## config.mk

```make
export PLATFORM = asap7
export DESIGN_NAME = trigger_in_cond
export DESIGN_NICKNAME = d
export VERILOG_FILES = /design/src/rtl/trig_pkg.sv /design/src/rtl/trig_glitch_filter.sv /design/src/rtl/trigger_in_cond.sv
export SDC_FILE = /design/constraint.sdc
export NUM_CORES = 1
export LEC_CHECK = 0
export BUFFER_PORTS_ARGS = -buffer_cell BUFx2_ASAP7_75t_R
export CAP_MARGIN = 15
export CORE_MARGIN = 0.75
export CORE_UTILIZATION = 35
export CORNER = BC
export DETAILED_ROUTE_END_ITERATION = 10
export PLACE_DENSITY = 0.65
export RECOVER_POWER = 50
export SYNTH_ARGS = -nofsm -noshare
export SYNTH_HDL_FRONTEND = slang
export SYNTH_SLANG_ARGS = --single-unit
```

## constraint.sdc

```tcl
# times in ps, capacitances in fF
create_clock -name clk -period 680 [get_ports clk]
set_input_delay 204 -clock clk [delete_from_list [all_inputs] [get_ports clk]]
set_output_delay 204 -clock clk [all_outputs]
set_load 2 [all_outputs]
```

## src/rtl/trig_pkg.sv

```systemverilog
// Trigger front end shared definitions.
// Source encodings, FSM states, holdoff helper.
package trig_pkg;

  localparam logic [1:0] SRC_EXT  = 2'd0;
  localparam logic [1:0] SRC_SOFT = 2'd1;
  localparam logic [1:0] SRC_TMR  = 2'd2;
  localparam logic [1:0] SRC_OFF  = 2'd3;

  typedef enum logic [1:0] {
    IDLE    = 2'd0,
    PULSE   = 2'd1,
    HOLDOFF = 2'd2
  } trig_state_e;

  // Holdoff never shorter than two pulse widths,
  // so the output always stays low >= PULSE_W.
  function automatic logic [31:0] eff_holdoff(
    input logic [31:0] h,
    input logic [31:0] min_len
  );
    return (h > min_len) ? h : min_len;
  endfunction

endpackage

```

## src/rtl/trig_glitch_filter.sv

```systemverilog
// External trigger conditioning:
// synchroniser, stability filter, edge select.
module trig_glitch_filter
  import trig_pkg::*;
#(
  parameter int SYNC_STAGES = 2
) (
  input  logic        clk,
  input  logic        rst,
  input  logic        ext_trig_in,
  input  logic        reg_trig_edge,
  input  logic [15:0] reg_filter_len,
  output logic        ext_evt
);

  logic [SYNC_STAGES-1:0] sync;
  logic                   sync_lvl;
  logic                   flt_lvl;
  logic                   flt_d;
  logic [15:0]            flt_cnt;

  assign sync_lvl = sync[SYNC_STAGES-1];

  // Bring the asynchronous line into the clk domain.
  always_ff @(posedge clk) begin
    if (rst) begin
      sync <= '0;
    end else begin
      sync <= {sync[SYNC_STAGES-2:0], ext_trig_in};
    end
  end

  // Accept a level change only after it has been
  // stable for reg_filter_len + 1 samples.
  always_ff @(posedge clk) begin
    if (rst) begin
      flt_lvl <= 1'b0;
      flt_cnt <= '0;
    end else if (sync_lvl == flt_lvl) begin
      flt_cnt <= '0;
    end else if (flt_cnt == reg_filter_len) begin
      flt_lvl <= sync_lvl;
      flt_cnt <= '0;
    end else begin
      flt_cnt <= flt_cnt + 16'd1;
    end
  end

  // Previous filtered level for edge detection.
  always_ff @(posedge clk) begin
    if (rst) begin
      flt_d <= 1'b0;
    end else begin
      flt_d <= flt_lvl;
    end
  end

  assign ext_evt = reg_trig_edge ? (flt_d & ~flt_lvl)
                                 : (flt_lvl & ~flt_d);

endmodule

```

## src/rtl/trigger_in_cond.sv

```systemverilog
// Trigger front end: source select, holdoff FSM,
// fixed-width output pulse and status counters.
module trigger_in_cond
  import trig_pkg::*;
#(
  parameter int SYNC_STAGES = 2,
  parameter int PULSE_W     = 4,
  parameter int CNT_W       = 32
) (
  input  logic             clk,
  input  logic             rst,
  input  logic             ext_trig_in,
  input  logic             soft_trig,
  input  logic             reg_trig_en,
  input  logic [1:0]       reg_trig_src,
  input  logic             reg_trig_edge,
  input  logic [15:0]      reg_filter_len,
  input  logic [31:0]      reg_holdoff,
  input  logic [31:0]      reg_int_period,
  input  logic             cnt_clr,
  output logic             trigger_out,
  output logic             holdoff_active,
  output logic [CNT_W-1:0] trig_accept_cnt,
  output logic [CNT_W-1:0] trig_drop_cnt
);

  localparam int PW_W = $clog2(PULSE_W + 1);
  localparam logic [PW_W-1:0] PW_LAST = PW_W'(PULSE_W - 1);
  localparam logic [31:0] MIN_HOLD = 32'(2 * PULSE_W);

  logic             ext_evt;
  logic             int_evt;
  logic             tmr_run;
  logic [31:0]      tmr;
  logic             evt;
  logic             evt_en;
  logic [31:0]      hold_len;
  trig_state_e      state, state_nxt;
  logic [31:0]      hold_cnt, hold_nxt;
  logic [PW_W-1:0]  pw_cnt, pw_nxt;
  logic             trig_nxt;
  logic             accept;
  logic             drop;

  trig_glitch_filter #(
    .SYNC_STAGES (SYNC_STAGES)
  ) u_flt (
    .clk            (clk),
    .rst            (rst),
    .ext_trig_in    (ext_trig_in),
    .reg_trig_edge  (reg_trig_edge),
    .reg_filter_len (reg_filter_len),
    .ext_evt        (ext_evt)
  );

  assign tmr_run = reg_trig_en
                 & (reg_trig_src == SRC_TMR)
                 & (reg_int_period != 32'd0);
  assign int_evt = tmr_run
                 & (tmr == reg_int_period - 32'd1);

  // Free-running period counter, parked at 0 when unused.
  always_ff @(posedge clk) begin
    if (rst || !tmr_run) begin
      tmr <= '0;
    end else if (int_evt) begin
      tmr <= '0;
    end else begin
      tmr <= tmr + 32'd1;
    end
  end

  // Pick the active trigger source.
  always_comb begin
    evt = 1'b0;
    case (reg_trig_src)
      SRC_EXT:  evt = ext_evt;
      SRC_SOFT: evt = soft_trig;
      SRC_TMR:  evt = int_evt;
      SRC_OFF:  evt = 1'b0;
      default:  evt = 1'b0;
    endcase
  end

  assign evt_en   = evt & reg_trig_en;
  assign hold_len = eff_holdoff(reg_holdoff, MIN_HOLD);

  // Next-state logic for pulse generation and holdoff.
  always_comb begin
    state_nxt = state;
    hold_nxt  = hold_cnt;
    pw_nxt    = pw_cnt;
    trig_nxt  = trigger_out;
    accept    = 1'b0;
    drop      = 1'b0;
    unique case (state)
      IDLE: begin
        if (evt_en) begin
          state_nxt = PULSE;
          trig_nxt  = 1'b1;
          hold_nxt  = hold_len - 32'd1;
          pw_nxt    = '0;
          accept    = 1'b1;
        end
      end
      PULSE: begin
        drop     = evt_en;
        hold_nxt = (hold_cnt == 32'd0) ? 32'd0
                                       : hold_cnt - 32'd1;
        pw_nxt   = pw_cnt + 1'b1;
        if (pw_cnt == PW_LAST) begin
          trig_nxt  = 1'b0;
          state_nxt = (hold_cnt <= 32'd1) ? IDLE : HOLDOFF;
        end
      end
      HOLDOFF: begin
        drop     = evt_en;
        hold_nxt = (hold_cnt == 32'd0) ? 32'd0
                                       : hold_cnt - 32'd1;
        if (hold_cnt <= 32'd1) begin
          state_nxt = IDLE;
        end
      end
      default: begin
        state_nxt = IDLE;
        trig_nxt  = 1'b0;
      end
    endcase
  end

  // FSM and output registers.
  always_ff @(posedge clk) begin
    if (rst) begin
      state          <= IDLE;
      hold_cnt       <= '0;
      pw_cnt         <= '0;
      trigger_out    <= 1'b0;
      holdoff_active <= 1'b0;
    end else begin
      state          <= state_nxt;
      hold_cnt       <= hold_nxt;
      pw_cnt         <= pw_nxt;
      trigger_out    <= trig_nxt;
      holdoff_active <= (state_nxt != IDLE);
    end
  end

  // Saturating accept counter; clear wins but keeps a coincident hit.
  always_ff @(posedge clk) begin
    if (rst) begin
      trig_accept_cnt <= '0;
    end else if (cnt_clr) begin
      trig_accept_cnt <= CNT_W'(accept);
    end else if (accept && (trig_accept_cnt != '1)) begin
      trig_accept_cnt <= trig_accept_cnt + 1'b1;
    end
  end

  // Saturating drop counter with the same clear rule.
  always_ff @(posedge clk) begin
    if (rst) begin
      trig_drop_cnt <= '0;
    end else if (cnt_clr) begin
      trig_drop_cnt <= CNT_W'(drop);
    end else if (drop && (trig_drop_cnt != '1)) begin
      trig_drop_cnt <= trig_drop_cnt + 1'b1;
    end
  end

endmodule
```

==> run metrics <==
Clk Latency, worst-skew pair=68 ps; Slew headroom=40.9%; DIE AREA=487 um2; sequential cell area fraction in the yosys report=30.5%; Reg clk slew, reported paths=15 ps; Synth warnings=1; min-delay worst type=register to register; placed instance area=160 um2; unique cell type count in the Yosys netlist=38; share of cells above drive strength 1=36.6%; Worst Path Max Fanout=33; first-pass GRT wire length=4.94 mm; asr flop ratio synth=0%; DR WL M3=1.43 mm; wl on M2=1.33 mm; Setup WS post-layout=124 ps; # rows=75; Setup CP Type=input port to register; Die Span Y=22.1 um; # DRC=0; setup TNS=0 ps; largest net degree at the start of global routing=58; Worst Setup End Kind=register; post-CTS sizing=0; # hold bufs at CTS=0; syn nets=1259; Final setup viols=0; routed vias/inst=7.59; max-cap viol count=0; Place WS=62.8 ps; Finished Core Util=39.9%; design area=166 um2; global route overflow=0; fin crit period=556 ps; Initial Utilization=35.6%; gr usage total=7.94%; status=finished, final reports clean; core area=416 um2; vias in the first global route=10100; violation count after the first detailed-route iteration=250; GPL Wtd Cong=0.565; Leak=106 nW; Max Fclk=1800 MHz; antenna-violating nets left=0; hpwl dp=2.41 mm; WL per Instance=2.17 um; Final Hold Vio Count=0; M4 wire length=313 um; Sinks on Clock Net=155; Area Overhead vs Synth=12.1%; Post-CTS Setup Bufs=0; n_diodes=0; Cell Area, Synth=148 um2; Clock Tree Root=BUFx4; Die Width=22.1 um; top cell type's share of synthesized area=30.5%; top post-synthesis cells by area=DFFHQNx1, XNOR2x2, OR3x1, OAI21x1, XOR2x2; Worst Path Arrival=618 ps; Top Ports=155; Primary FF master, synth=DFFHQNx1; final period utilization=81.8%; Max IR drop VDD=0.00274 V; H-tree depth=4; Total Nets Final=1385; worst clock skew=5.70 ps; Yosys reg bits=155; slew of the pin with the lowest slew margin=189 ps; RSZ-0062 raised after global routing=false; startpoint types=input port; Critical Path RT=742 ps; WL final=3.16 mm; I/O Buffers=154; via count=11100; Max clock buf depth=2; DRT Pass-1 Iters=4; TritonCTS clock tree=built; Cells after Synth=1170; power per cell area=5050 nW/um2; area leader, netlist=DFFHQNx1; Syn Area/Cell=0.126 um2; Pins Over Slew Limit=0; CTS buffer count=17
[layer usage]
metal  part of all wire (%)  track usage (%)
M7                        0                0
M3                       45             14.5
M4                      9.9             3.18
M2                       42             19.0
M6                        0                0
M5                      2.8             2.42
[final cells by class]
cell class                      instances  area, um2
Clock buffer                           18       3.44
Clock inverter                         14       2.86
Fill cell                            2000        250
Inverter                              114       4.99
Multi-Input combinational cell        850       93.5
Sequential cell                       155       45.2
Tap cell                              150       4.37
Timing Repair Buffer                  158       11.6
[worst max-delay path, stage by stage]
cell and delay, ps:
BUFx2 20, OR5x1 61, OR5x1 46, OR4x1 36, XOR2x2 27, AND5x1 28
AND5x1 35, OA21x2 26, OR2x2 52, BUFx6f 30, OAI21x1 9, AO32x1 25
[Yosys cell counts, types with 8 or more instances]
master,count
DFFHQNx1,155
INVx1,114
XNOR2x2,79
OR3x1,75
AND3x1,72
NAND2x1,69
OAI21x1,55
AO21x1,53
OR4x1,53
OR2x2,51
OA211x2,45
AND2x2,41
NOR2x1,41
XOR2x2,40
BUFx2,39
OA21x2,27
AOI21x1,24
AO32x1,23
OR5x1,22
AND4x1,19
AND5x1,14
NOR3x1,11
BUFx3,9
AO221x1,8
[cell families (layout without fill, tap and decap cells)]
logic type                Yosys count  in the layout  share of synthesized area, %
and+or+nand+nor                   476            476                          30.5
AOI/OAI and AO/OA                 253            253                          19.5
buffers and inverters             165            304                          6.28
DFF                               155            155                          30.5
xor gates and xnor gates          121            121                          13.1
[cells in the final DEF (no fill, tap or decap), types with 45 or more instances in the layout]
master	netlist	layout
NAND2x1	69	69
AND3x1	72	72
OR3x1	75	75
XNOR2x2	79	79
DFFHQNx1	155	155
INVx1	114	114
OR2x2	51	51
OA211x2	45	45
OAI21x1	55	55
OR4x1	53	53
BUFx2	39	157
AO21x1	53	53
[stage by stage]
stage	hold slack [ps]	total power [mW]	cells
finish	31.8	0.839	1459
global route	34.4	0.863	1459
CTS	31.1	0.844	1459
detailed placement	33.6	0.510	1427
global placement	33.5	0.509	1427
floorplan	32.8	0.482	1170
[sequential cells by signal, indices dropped and copies added, names as in the netlist]
signal	cells
hold_cnt	32
u_flt.sync	2
u_flt.flt_d	1
tmr	32
trig_drop_cnt	32
state	2
u_flt.flt_lvl	1
u_flt.flt_cnt	16
holdoff_active	1
trigger_out	1
pw_cnt	3
trig_accept_cnt	32
[final timing paths]
kind / start / endpoint / slack, ps / cells after the start
setup / recovery: reg_int_period[0] / hold_cnt[8] / 124 / 12
hold / removal: u_flt.sync[0] / u_flt.sync[1] / 32 / 1
setup reg to reg: tmr[0] / tmr[31] / 260 / 10
hold reg to reg: u_flt.sync[0] / u_flt.sync[1] / 32 / 1
[where the power goes]
group | leakage (nW) | internal, mW | switching [mW] | total [mW]
clock network | 4.76 | 0.163 | 0.177 | 0.340
logic | 75.3 | 0.0708 | 0.0678 | 0.139
registers | 25.5 | 0.352 | 0.00793 | 0.360
total | 106 | 0.586 | 0.252 | 0.839
No activity file was read; power rests on OpenSTA's default activity.
